**config.mk**
```make
export PLATFORM = asap7
export DESIGN_NAME = mem_responder
export DESIGN_NICKNAME = d
export VERILOG_FILES = /design/src/rtl/mem_responder.sv
export SDC_FILE = /design/constraint.sdc
export NUM_CORES = 2
export LEC_CHECK = 0
export BUFFER_PORTS_ARGS = -buffer_cell BUFx2_ASAP7_75t_R
export CAP_MARGIN = 20
export CORE_UTILIZATION = 50
export CORNER = BC
export CTS_CLUSTER_SIZE = 30
export DETAILED_ROUTE_END_ITERATION = 12
export PLACE_DENSITY_LB_ADDON = 0.12
export SYNTH_ARGS = -nofsm -noshare
export SYNTH_HDL_FRONTEND = slang
export SYNTH_SLANG_ARGS = --single-unit
```
**constraint.sdc**
```tcl
# times in ps, capacitances in fF
create_clock -name clk -period 290 [get_ports clk]
set_input_delay 0 -clock clk [delete_from_list [all_inputs] [get_ports clk]]
set_output_delay 0 -clock clk [all_outputs]
set_load 10 [all_outputs]
```
**src/rtl/mem_responder.sv**
```systemverilog
// Unified 16-bit instruction/data store for a single-port CPU memory interface.
// The store is boot-loaded while the CPU is held, then serves registered reads and writes.
module mem_responder #(
  parameter int DEPTH   = 256,
  parameter int ADDR_W  = 8,
  parameter bit LOAD_EN = 1'b1
) (
  input  logic        clk,
  input  logic        reset,
  input  logic [15:0] mem_addr,
  input  logic        mem_read,
  input  logic        mem_write,
  input  logic [15:0] mem_wdata,
  output logic [15:0] mem_rdata,
  input  logic        ld_valid,
  output logic        ld_ready,
  input  logic [15:0] ld_addr,
  input  logic [15:0] ld_data,
  input  logic        ld_done,
  output logic        cpu_hold,
  output logic        mem_err
);

  typedef enum logic {
    ST_LOAD,
    ST_RUN
  } state_t;

  localparam state_t      RESET_STATE = LOAD_EN ? ST_LOAD : ST_RUN;
  localparam logic [16:0] DEPTH_L     = 17'(DEPTH);

  state_t state, state_nxt;

  logic [15:0] mem [DEPTH];

  logic              cpu_in_range, ld_in_range;
  logic              we, rd_en, rd_zero, err_set;
  logic [ADDR_W-1:0] waddr;
  logic [15:0]       wdata;

  // Range checks use the full 16-bit address so aliases above DEPTH are rejected.
  assign cpu_in_range = {1'b0, mem_addr} < DEPTH_L;
  assign ld_in_range  = {1'b0, ld_addr}  < DEPTH_L;

  // NOTE: sequential state uses non-blocking assignments so every flop samples pre-edge values.
  always_ff @(posedge clk or posedge reset) begin
    if (reset) state <= RESET_STATE;
    else       state <= state_nxt;
  end

  // NOTE: every combinational output gets a default first, so no latch can be inferred.
  always_comb begin
    state_nxt = state;
    if (state == ST_LOAD && ld_done) state_nxt = ST_RUN;
  end

  always_comb begin
    ld_ready = (state == ST_LOAD);
    cpu_hold = (state == ST_LOAD);
  end

  // Single write port shared by the loader (LOAD) and the CPU (RUN).
  always_comb begin
    we      = 1'b0;
    waddr   = mem_addr[ADDR_W-1:0];
    wdata   = mem_wdata;
    rd_en   = 1'b0;
    rd_zero = 1'b0;
    err_set = 1'b0;
    if (state == ST_LOAD) begin
      if (ld_valid) begin
        if (ld_in_range) begin
          we    = 1'b1;
          waddr = ld_addr[ADDR_W-1:0];
          wdata = ld_data;
        end else begin
          err_set = 1'b1;
        end
      end
    end else begin
      if (mem_write) begin
        if (cpu_in_range) we = 1'b1;
        else              err_set = 1'b1;
      end
      if (mem_read && mem_write) begin
        err_set = 1'b1;
      end else if (mem_read) begin
        if (cpu_in_range) begin
          rd_en = 1'b1;
        end else begin
          rd_zero = 1'b1;
          err_set = 1'b1;
        end
      end
    end
  end

  always_ff @(posedge clk or posedge reset) begin
    if (reset) begin
      mem_rdata <= '0;
      mem_err   <= 1'b0;
    end else begin
      if (err_set) mem_err <= 1'b1;
      if (rd_en)        mem_rdata <= mem[mem_addr[ADDR_W-1:0]];
      else if (rd_zero) mem_rdata <= '0;
    end
  end

  // NOTE: the array has no reset so it maps onto RAM and keeps boot contents across a reset.
  always_ff @(posedge clk) begin
    if (we && !reset) mem[waddr] <= wdata;
  end

endmodule
```
**asap7_excerpts/config.mk**
```make
# From asap7/config.mk (excerpt)
# The design's config.mk overrides what is set with ?=.
export DONT_USE_CELLS          = *x1p*_ASAP7* *xp*_ASAP7*
export DONT_USE_CELLS          += SDF* ICG*
export MIN_ROUTING_LAYER       ?= M2
export MIN_CLK_ROUTING_LAYER   ?= M4
export MAX_ROUTING_LAYER       ?= M7
```
**asap7_excerpts/tech.lef**
```lef
# From asap7/lef/asap7_tech_1x_201209.lef (excerpt)
LAYER M1
  TYPE ROUTING ;
  DIRECTION VERTICAL ;
  PITCH 0.036 ;
  WIDTH 0.018 ;
END M1
LAYER M2
  TYPE ROUTING ;
  DIRECTION HORIZONTAL ;
  WIDTH 0.018 ;
  PITCH 0.045 0.036 ;
END M2
LAYER M3
  TYPE ROUTING ;
  DIRECTION VERTICAL ;
  PITCH 0.036 ;
  WIDTH 0.018 ;
END M3
LAYER M4
  TYPE ROUTING ;
  DIRECTION HORIZONTAL ;
  PITCH 0.048 ;
  WIDTH 0.024 ;
END M4
LAYER M5
  TYPE ROUTING ;
  DIRECTION VERTICAL ;
  PITCH 0.048 ;
  WIDTH 0.024 ;
END M5
LAYER M6
  TYPE ROUTING ;
  DIRECTION HORIZONTAL ;
  PITCH 0.064 ;
  WIDTH 0.032 ;
END M6
LAYER M7
  TYPE ROUTING ;
  DIRECTION VERTICAL ;
  PITCH 0.064 ;
  WIDTH 0.032 ;
  TYPE ROUTING ;
  DIRECTION VERTICAL ;
END M7
# From asap7/lef/asap7sc7p5t_28_R_1x_220121a.lef (excerpt)
SITE asap7sc7p5t
  CLASS CORE ;
  SIZE 0.054 BY 0.270 ;
END asap7sc7p5t
```
**asap7_excerpts/setRC.tcl**
```tcl
# From asap7/setRC.tcl (excerpt)
# Resistance in kohm and capacitance in fF, per um of wire. Final timing uses extracted values instead.
set_layer_rc -layer M2 -resistance 4.62311E-02 -capacitance 1.84542E-01
set_layer_rc -layer M3 -resistance 3.63251E-02 -capacitance 1.53955E-01
set_layer_rc -layer M4 -resistance 2.03083E-02 -capacitance 1.89434E-01
set_layer_rc -layer M5 -resistance 1.93005E-02 -capacitance 1.71593E-01
set_layer_rc -layer M6 -resistance 1.18619E-02 -capacitance 1.76146E-01
set_layer_rc -layer M7 -resistance 1.25311E-02 -capacitance 1.47030E-01
set_wire_rc -signal -resistance 3.23151E-02 -capacitance 1.73323E-01
set_wire_rc -clock -resistance 5.13971E-02 -capacitance 1.44549E-01
```
**asap7_excerpts/cells.lib**
```liberty
/* An excerpt, not the whole library; the values are those that the flow read. It holds, for a
   selection of cell families, the type with the most instances after synthesis. Some cells of the
   worst setup path after layout are included. Delay tables are given for some arcs of that path.
   All files have the units and conditions of the first. Everything else is left out. */
/* asap7/lib/NLDM/asap7sc7p5t_AO_RVT_FF_nldm_211120.lib.gz */
library (asap7sc7p5t_AO_RVT_FF_nldm_211120) {
  delay_model : table_lookup;
  capacitive_load_unit (1,ff);
  leakage_power_unit : "1pW";
  time_unit : "1ps";
  voltage_unit : "1V";
  input_threshold_pct_fall : 50;
  input_threshold_pct_rise : 50;
  nom_temperature : 0;
  nom_voltage : 0.77;
  output_threshold_pct_fall : 50;
  output_threshold_pct_rise : 50;
  slew_lower_threshold_pct_fall : 10;
  slew_lower_threshold_pct_rise : 10;
  slew_upper_threshold_pct_fall : 90;
  slew_upper_threshold_pct_rise : 90;
  operating_conditions (PVT_0P77V_0C) {
    process : 1;
    temperature : 0;
    voltage : 0.77;
  }
  cell (AO21x1_ASAP7_75t_R) {
    area : 0.08748;
    leakage_power () {
      value : 82.0151;
    }
    pin (Y) {
      direction : output;
      function : "(A1 * A2) + (B)";
    }
    pin (A1) {
      direction : input;
      capacitance : 0.620008;
    }
    pin (A2) {
      direction : input;
      capacitance : 0.634173;
    }
    pin (B) {
      direction : input;
      capacitance : 0.634463;
    }
  }
}
/* asap7/lib/NLDM/asap7sc7p5t_INVBUF_RVT_FF_nldm_220122.lib.gz */
library (asap7sc7p5t_INVBUF_RVT_FF_nldm_211120) {
  cell (BUFx2_ASAP7_75t_R) {
    area : 0.0729;
    leakage_power () {
      value : 86.9786;
    }
    pin (Y) {
      direction : output;
      function : "A";
    }
    pin (A) {
      direction : input;
      capacitance : 0.577042;
    }
  }
}
/* asap7/lib/NLDM/asap7sc7p5t_OA_RVT_FF_nldm_211120.lib.gz */
library (asap7sc7p5t_OA_RVT_FF_nldm_211120) {
  lu_table_template (delay_template_7x7_x1) {
    variable_1 : input_net_transition;
    variable_2 : total_output_net_capacitance;
  }
  cell (OA21x2_ASAP7_75t_R) {
    area : 0.10206;
    leakage_power () {
      value : 118.393;
    }
    pin (Y) {
      direction : output;
      function : "(A1 * B) + (A2 * B)";
      timing () {
        related_pin : "A1";
        timing_sense : positive_unate;
        timing_type : combinational;
        cell_fall (delay_template_7x7_x1) {
          index_1 ("5, 10, 20, 40, 80, 160, 320");
          index_2 ("1.44, 2.88, 5.76, 11.52, 23.04, 46.08, 92.16");
          values ( \
            "16.9888, 19.4744, 23.5925, 30.8285, 44.4644, 71.2803, 124.764", \
            "18.0556, 20.5361, 24.6566, 31.9028, 45.534, 72.3642, 125.871", \
            "20.2547, 22.7275, 26.8179, 34.0033, 47.6281, 74.5127, 127.923", \
            "23.7309, 26.284, 30.5035, 37.8566, 51.5199, 78.3427, 131.831", \
            "29.0106, 31.7012, 36.047, 43.5237, 57.2979, 84.1206, 137.581", \
            "36.7434, 39.6477, 44.2654, 51.9074, 65.7758, 92.7177, 146.326", \
            "48.0763, 51.3305, 56.2412, 64.256, 78.4745, 105.434, 158.912" \
          );
        }
      }
    }
    pin (A1) {
      direction : input;
      capacitance : 0.618357;
    }
    pin (A2) {
      direction : input;
      capacitance : 0.64849;
    }
    pin (B) {
      direction : input;
      capacitance : 0.636321;
    }
  }
}
/* asap7/lib/NLDM/asap7sc7p5t_SIMPLE_RVT_FF_nldm_211120.lib.gz */
library (asap7sc7p5t_SIMPLE_RVT_FF_nldm_250407) {
  cell (NAND2x1_ASAP7_75t_R) {
    area : 0.08748;
    cell_leakage_power : 73.0228;
    leakage_power () {
      value : 73.0228;
    }
    pin (Y) {
      direction : output;
      function : "(!A) + (!B)";
    }
    pin (A) {
      direction : input;
      capacitance : 1.07898;
    }
    pin (B) {
      direction : input;
      capacitance : 1.08055;
    }
  }
}
/* asap7/lib/NLDM/asap7sc7p5t_SEQ_RVT_FF_nldm_220123.lib */
library (asap7sc7p5t_SEQ_RVT_FF_nldm_220123) {
  lu_table_template (delay_template_7x7) {
    variable_1 : input_net_transition;
    variable_2 : total_output_net_capacitance;
  }
  cell (DFFASRHQNx1_ASAP7_75t_R) {
    area : 0.37908;
    pin (QN) {
      direction : output;
      function : "IQN";
      timing () {
        related_pin : "CLK";
        timing_sense : non_unate;
        timing_type : rising_edge;
        cell_fall (delay_template_7x7) {
          index_1 ("5, 10, 20, 40, 80, 160, 320");
          index_2 ("0.72, 1.44, 2.88, 5.76, 11.52, 23.04, 46.08");
          values ( \
            "36.5224, 40.4407, 46.7566, 56.3899, 71.9257, 99.6584, 153.253", \
            "38.0546, 41.9779, 48.2945, 57.9249, 73.4601, 101.169, 154.744", \
            "40.8568, 44.7739, 51.0991, 60.73, 76.2625, 103.966, 157.508", \
            "45.0069, 48.9207, 55.2367, 64.8754, 80.4174, 108.155, 161.747", \
            "50.5199, 54.4289, 60.7485, 70.3828, 85.9414, 113.695, 167.257", \
            "57.7569, 61.6462, 67.9493, 77.5765, 93.1119, 120.851, 174.49", \
            "66.8251, 70.6945, 76.9778, 86.5942, 102.135, 129.85, 183.41" \
          );
        }
      }
    }
    pin (CLK) {
      direction : input;
      capacitance : 0.503152;
    }
    pin (D) {
      direction : input;
      capacitance : 0.623429;
    }
    pin (RESETN) {
      direction : input;
      capacitance : 0.802909;
    }
    pin (SETN) {
      direction : input;
      capacitance : 1.16446;
    }
    ff (IQN,IQNN) {
      clear : "!SETN";
      clocked_on : "CLK";
      next_state : "!D";
      preset : "!RESETN";
    }
  }
  cell (DFFHQNx1_ASAP7_75t_R) {
    area : 0.2916;
    leakage_power () {
      value : 150.698;
    }
    pin (QN) {
      direction : output;
      function : "IQN";
    }
    pin (CLK) {
      direction : input;
      capacitance : 0.52201;
    }
    pin (D) {
      direction : input;
      capacitance : 0.62135;
    }
    ff (IQN,IQNN) {
      clocked_on : "CLK";
      next_state : "!D";
    }
  }
}
```
Word level (Yosys, flattened, before mapping)
Memory sizes are Yosys's and may differ from the RTL's.
Index checks and enable logic that the tools add are counted.
{"block": "word_totals", "ram_bits": 4096, "mem_count": 1, "ff_bits": 18, "out_inout_bits": 19, "input_bits": 70, "wordCells": 41}
{"block": "classes", "n_lt_le_gt_ge": 2, "reduce_logical": 5, "bitwise": 1, "n_mux": 29}
{"memory": "mem", "words": 256, "width": 16, "read_ports": 1, "rd_clocked_by_memory_dff": 0, "wr": 1, "line_no": "34", "rtl": "logic [15:0] mem [DEPTH];"}
{"op": "16-bit two-way mux", "count": 5}
{"op": "16-bit by 9-bit < comparator with 1-bit output (second input constant)", "count": 2}
{"op": "8-bit two-way mux", "count": 3}
{"op": "1-bit two-way mux", "count": 21}
{"op": "1-bit logical AND", "count": 3}
{"op": "2-bit nonzero test", "count": 1}
{"op": "1-bit zero test", "count": 1}
{"op": "1-bit NOT", "count": 1}

Depth between registers and ports, before layout
{"block": "logic_depth", "ltp_word": 7, "ltp_mapped": 13, "ltp_nobuf": 8}

Worst setup path before layout
Ideal clock, no wire load.
{"block": "synth_path", "path_kind": "register -> register", "from": "reg state", "to": "mem mem[44][15]", "setup_slack_ps": -60.4, "t_arrival_ps": 335.3, "stages_incl_launch_ff": 11, "synth_period_minus_slack_ps": 350.4, "path_buffers": 3, "setup_time_ps": 15.1, "t_required_ps": 274.9, "cell_sequence": "DFFASRHQNx1 -> NAND2x1 -> NOR3x1 -> BUFx3 -> AND3x1 -> AOI21x1 -> NOR2x1 -> BUFx2 -> NAND2x1 -> BUFx2 -> OA21x2"}
{"block": "synth_via", "elab_chain_cells": 4, "word_cells_on_any_way": 6, "cone_classes": "mux (5); reduce/logical (1)"}
{"item": "start: declaration", "line_no": "32", "rtl": "state_t state, state_nxt;"}
{"item": "start signal: assignment", "line_no": "48", "rtl": "else state <= state_nxt;"}
{"item": "1-bit two-way mux", "line_no": "70", "rtl": "if (state == ST_LOAD) begin"}
{"item": "1-bit logical AND", "line_no": "111", "rtl": "if (we && !reset) mem[waddr] <= wdata;"}
{"item": "1-bit two-way mux", "line_no": "111"}
{"item": "1-bit two-way mux (implied by the code)", "line_no": "111"}
{"item": "end: declaration", "line_no": "34"}
Several ways; a longest one is shown, not always the timed one.

Worst setup path in the final report
{"block": "layout_path", "from": "reg state", "to": "mem mem[99][9]"}
The elaborated chain is that of the path after synthesis.

Use of the excerpt's cells after synthesis
{"cell_type": "OA21x2", "count": 4316, "total_area_um2": 440.491}
{"cell_type": "NAND2x1", "count": 4122, "total_area_um2": 360.593}
{"cell_type": "DFFHQNx1", "count": 4096, "total_area_um2": 1194.394}
{"cell_type": "AO21x1", "count": 1995, "total_area_um2": 174.523}
{"cell_type": "BUFx2", "count": 1956, "total_area_um2": 142.592}
{"cell_type": "DFFASRHQNx1", "count": 18, "total_area_um2": 6.823}
{"cell_type": "other types (41)", "count": 5508, "total_area_um2": 517.400}
{"cell_type": "total", "count": 22011, "total_area_um2": 2836.816}

Slew, load and delay along the final worst setup path
Extracted parasitics: loads include the wires, and delays are computed at the effective capacitance, not at the whole load.
{"block": "layout_path_start", "path_kind": "register -> register", "launch_clk_at_ps": 114.1}
{"cell_type": "DFFASRHQNx1", "pins": "CLK -> QN", "edge_in_out": "rise -> fall", "wire_delay_in_ps": 0.0, "input_transition_ps": 19.2, "load_cap_fF": 1.88, "arc_delay_ps": 46.4}
{"cell_type": "NAND2x1", "pins": "B -> Y", "edge_in_out": "fall -> rise", "wire_delay_in_ps": 0.1, "input_transition_ps": 22.0, "load_cap_fF": 3.67, "arc_delay_ps": 19.9}
{"cell_type": "NOR3x1", "pins": "A -> Y", "edge_in_out": "rise -> fall", "wire_delay_in_ps": 0.2, "input_transition_ps": 27.3, "load_cap_fF": 1.35, "arc_delay_ps": 13.3}
{"cell_type": "BUFx6f", "pins": "A -> Y", "edge_in_out": "fall -> fall", "wire_delay_in_ps": 0.0, "input_transition_ps": 16.1, "load_cap_fF": 17.21, "arc_delay_ps": 16.9}
{"cell_type": "BUFx6f", "pins": "A -> Y", "edge_in_out": "fall -> fall", "wire_delay_in_ps": 15.0, "input_transition_ps": 50.0, "load_cap_fF": 18.34, "arc_delay_ps": 26.0}
{"cell_type": "AND2x2", "pins": "B -> Y", "edge_in_out": "fall -> fall", "wire_delay_in_ps": 17.1, "input_transition_ps": 56.8, "load_cap_fF": 1.00, "arc_delay_ps": 25.7}
{"cell_type": "AO21x2", "pins": "B -> Y", "edge_in_out": "fall -> fall", "wire_delay_in_ps": 0.1, "input_transition_ps": 7.8, "load_cap_fF": 10.94, "arc_delay_ps": 28.3}
{"cell_type": "BUFx6f", "pins": "A -> Y", "edge_in_out": "fall -> fall", "wire_delay_in_ps": 7.7, "input_transition_ps": 42.4, "load_cap_fF": 10.70, "arc_delay_ps": 22.8}
{"cell_type": "BUFx6f", "pins": "A -> Y", "edge_in_out": "fall -> fall", "wire_delay_in_ps": 8.1, "input_transition_ps": 29.4, "load_cap_fF": 16.01, "arc_delay_ps": 22.1}
{"cell_type": "BUFx6f", "pins": "A -> Y", "edge_in_out": "fall -> fall", "wire_delay_in_ps": 8.6, "input_transition_ps": 32.3, "load_cap_fF": 14.57, "arc_delay_ps": 21.7}
{"cell_type": "OA21x2", "pins": "A1 -> Y", "edge_in_out": "fall -> fall", "wire_delay_in_ps": 8.8, "input_transition_ps": 32.4, "load_cap_fF": 0.66, "arc_delay_ps": 21.0}
{"block": "layout_path_end", "t_arrival_ps": 444.1, "t_required_ps": 392.8, "setup_slack_ps": -51.3}

==> out/qor.json <==
{
  "run_status": "finished, violations left",
  "failed_checks": "setup timing",
  "share_of_layout_cells_above_drive_strength_1_pct": 45.8,
  "design_power_total_mw": 45.6,
  "core-area_um2": 5650,
  "cellPowerDensity_nw_per_um2": 14300,
  "place_congestion": 0.628,
  "critPathMostFrequentCell": "BUFx6f",
  "hold_path.class": "in -> reg",
  "vias_per_cell": 8.84,
  "grt_first_pass_wirelength_mm": 120,
  "h-tree-depth": 4,
  "power.static_leakage_nw": 2510,
  "syn_avg_cell_area_um2": 0.129,
  "cp.buffers_inverters": 5,
  "worstSkewPairLatency_ps": 114,
  "cts_buffer_depth": 4,
  "rows": 278,
  "max-vdd-ir-drop_v": 0.0106,
  "hold_ws_ps": 16.1,
  "final_critical_path_setup_slack_ps": -51.4,
  "worst-endpoint-required_ps": 393,
  "final.fill_count": 28959,
  "grt_start_max_net_pins": 69,
  "path_max_fanout": 16,
  "postSynthCellCount": 22011,
  "die_width_um": 77.3,
  "period_needed_ps": 341,
  "worst_ep_arrival_time_ps": 444,
  "grt_pass1_vias": 175635,
  "initial_core_util_pct": 50.2,
  "path_clk_slew_ps": 22,
  "criticalPathCategory": "reg -> reg",
  "final_design_area_no_fill_um2": 3180,
  "ports_placed_on_the_boundary": 89,
  "end_kind": "flop",
  "ys_seq_area_share_pct": 42.3,
  "drv_cap": 0,
  "die_y_um": 77.3,
  "finalCritPeriodShare_pct": 118,
  "port_buffers": 88,
  "final_tns_setup_ps": -130083,
  "overflow": 0,
  "synthArstFlopShare_pct": 0.438,
  "hold_viol": 0,
  "postRouteWirelength_mm": 87.3,
  "synthesis.area_um2": 2840,
  "drt.antenna.violating_nets": 0,
  "floorplan.die_area_um2": 5980,
  "drcViolationCount": 0,
  "wl_per_cell_um": 3.61,
  "grt_setup_unrepaired": "yes",
  "cp_cell_sequence": "NAND2x1, NOR3x1, BUFx6f, BUFx6f, AND2x2, AO21x2, BUFx6f, BUFx6f, BUFx6f, OA21x2",
  "ys.flop_type": "DFFHQNx1",
  "setup_viol": 4097,
  "insertedDiodeCount": 0,
  "grt_usage_pct": 16.7,
  "drt_iter0_markers": 5046,
  "synth.lib_cells_used.distinct": 47,
  "critPathMaxStageDelay_ps": 46,
  "crit_path_top_delay_cell": "DFFASRHQNx1",
  "ys_ff_latch": 4114,
  "areaGrowthSynthToFinish_pct": 12.0,
  "detailroute.via_count": 213967,
  "numCtsBuffers": 216,
  "yosys_synthesis_warning_count": 1,
  "top_cell_family_by_delay_on_the_critical_path": "buffers and inverters",
  "cts_tree": "done",
  "fmaxAchievable_mhz": 2930,
  "nets": 23119,
  "start_kind": "flop",
  "tightestPinTransition_ps": 160,
  "timing.slew.headroom_pct": 50.1,
  "numClockSinks": 4114,
  "final_slew_violations": 0,
  "post_dp_cell_area_um2": 3000,
  "finalClockSkew_ps": 14.1,
  "ctsRootBufferMaster": "BUFx16f",
  "post-dp-hpwl_mm": 61.9,
  "drt_pass1_iterations": 7
}
-- cell families (layout without fill, tap and decap cells) --
logic type                 after synthesis  in the layout  synth area share [%]
AOI/OAI and AO/OA                     8547           8547                  31.6
adders and majority gates                1              1               0.00463
buffers and inverters                 3746           4937                  8.39
DFF                                   4114           4114                  42.3
other                                    1             18               0.00154
and+or+nand+nor                       5602           5605                  17.7
-- worst register-to-register path, delay by kind of cell, from the launching register on --
kind | cells | stage delay [ps]
AO/OA/AOI/OAI | 2 | 58
buffers and inverters | 5 | 149
flip-flops | 1 | 46
AND/OR/NAND/NOR | 3 | 76
-- cell usage in the layout, fill, tap and decap left out, types with 26 or more instances in the layout --
cell type  count
BUFx3       1333
AO21x1      1979
OR2x2        338
BUFx12        44
INVx1       1461
BUFx12f       54
BUFx24       226
OA21x2      4316
AO32x1        47
AND2x2       385
OAI21x1      127
NOR2x1       145
OA33x2       108
NAND2x2      317
OAI22x1       26
AOI211x1     193
DFFHQNx1    4096
INVx3         30
AO221x1       61
BUFx6f      1178
OR4x1        278
NOR2x2        49
BUFx4f        50
AND3x1        90
BUFx2        511
AOI21x1       67
NAND2x1     3897
OA211x2     1557
OR3x1         53
-- worst paths after layout --
path / slack (ps) / to / from / cells past startpoint
hold / removal: 16 / mem[238][5] / ld_data[5] / 9
setup reg to reg: -51 / mem[99][9] / state / 10
min in group asynchronous: 43 / state / reset / 14
max in group asynchronous: 201 / mem_rdata[0] / reset / 14
setup / recovery: -51 / mem[99][9] / state / 10
hold reg to reg: 36 / mem[225][4] / mem[225][4] / 1
-- synth_stat cells (13+ instances only) --
| cell | instances | area share (%) |
|---|---|---|
| NAND2x1 | 4122 | 13 |
| NAND2x2 | 91 | 0.47 |
| OR3x1 | 55 | 0.17 |
| AO21x1 | 1995 | 6.2 |
| OA22x2 | 13 | 0.067 |
| OA33x2 | 108 | 0.56 |
| OA21x2 | 4316 | 16 |
| AND2x2 | 388 | 1.2 |
| BUFx6f | 19 | 0.098 |
| DFFHQNx1 | 4096 | 42 |
| AO221x1 | 61 | 0.31 |
| OAI22x1 | 26 | 0.13 |
| NOR2x2 | 18 | 0.093 |
| OR4x1 | 279 | 1.0 |
| BUFx2 | 1956 | 5.0 |
| AND3x1 | 90 | 0.28 |
| OA211x2 | 1557 | 6.4 |
| DFFASRHQNx1 | 18 | 0.24 |
| OA221x2 | 13 | 0.11 |
| OAI21x1 | 127 | 0.52 |
| AOI21x1 | 67 | 0.28 |
| BUFx4f | 34 | 0.14 |
| OR2x2 | 359 | 1.1 |
| INVx1 | 1465 | 2.3 |
| AOI211x1 | 193 | 1.2 |
| NOR2x1 | 175 | 0.54 |
| AO32x1 | 47 | 0.19 |
| BUFx3 | 264 | 0.81 |
-- metal layers --
metal	vias up	GRT usage, %	wire [um]
M5	29	2.40	1920
M6	4	0	26
M2	122537	40.4	32400
M7	-	0	1
M4	952	5.14	11600
M3	14228	33.6	41400
M1	76217	-	-
-- flip-flops by register name, indices dropped and copies added, names as in the netlist --
register and cells:
mem_rdata 16, state 1, mem_err 1, mem 4096
-- metrics by stage --
stage               util [%]  worst slack [ps]  std cells
floorplan                  -             -49.8      22028
global placement        53.1             -73.5      23301
detailed placement      53.1             -68.6      23301
CTS                     56.1             -30.4      24163
global route            56.2             -49.2      24198
finish                  56.2             -51.4      24198
-- repair_timing --
| item | 4_1_cts | 5_1_grt |
|---|---|---|
| endpoints found under the hold margin | 4126 | 0 |
| hold buffers | 371 | 0 |
| endpoints found under the setup margin | 4055 | 4096 |
| gates cloned | 36 | 17 |
| gates resized for setup | 159 | 122 |
| pin swaps | 31 | 37 |
| setup buffers | 64 | 20 |
-- power by group --
| part | switching [mW] | internal [mW] |
|---|---|---|
| clock network | 8.11 | 12.3 |
| logic | 2.26 | 1.62 |
| registers | 0.00308 | 21.3 |
-- cell type report --
cell class,count,area (um^2),share of cell area [%]
Multi-Input combinational cell,14153,1420,44.5
Tie cell,18,0.787,0.0248
Clock buffer,343,119,3.74
Tap cell,976,28.5,0.896
Clock inverter,48,5.73,0.180
Inverter,1466,64.3,2.02
Timing Repair Buffer,3080,343,10.8
Sequential cell,4114,1200,37.8
Power figures use the tool's default switching activity.
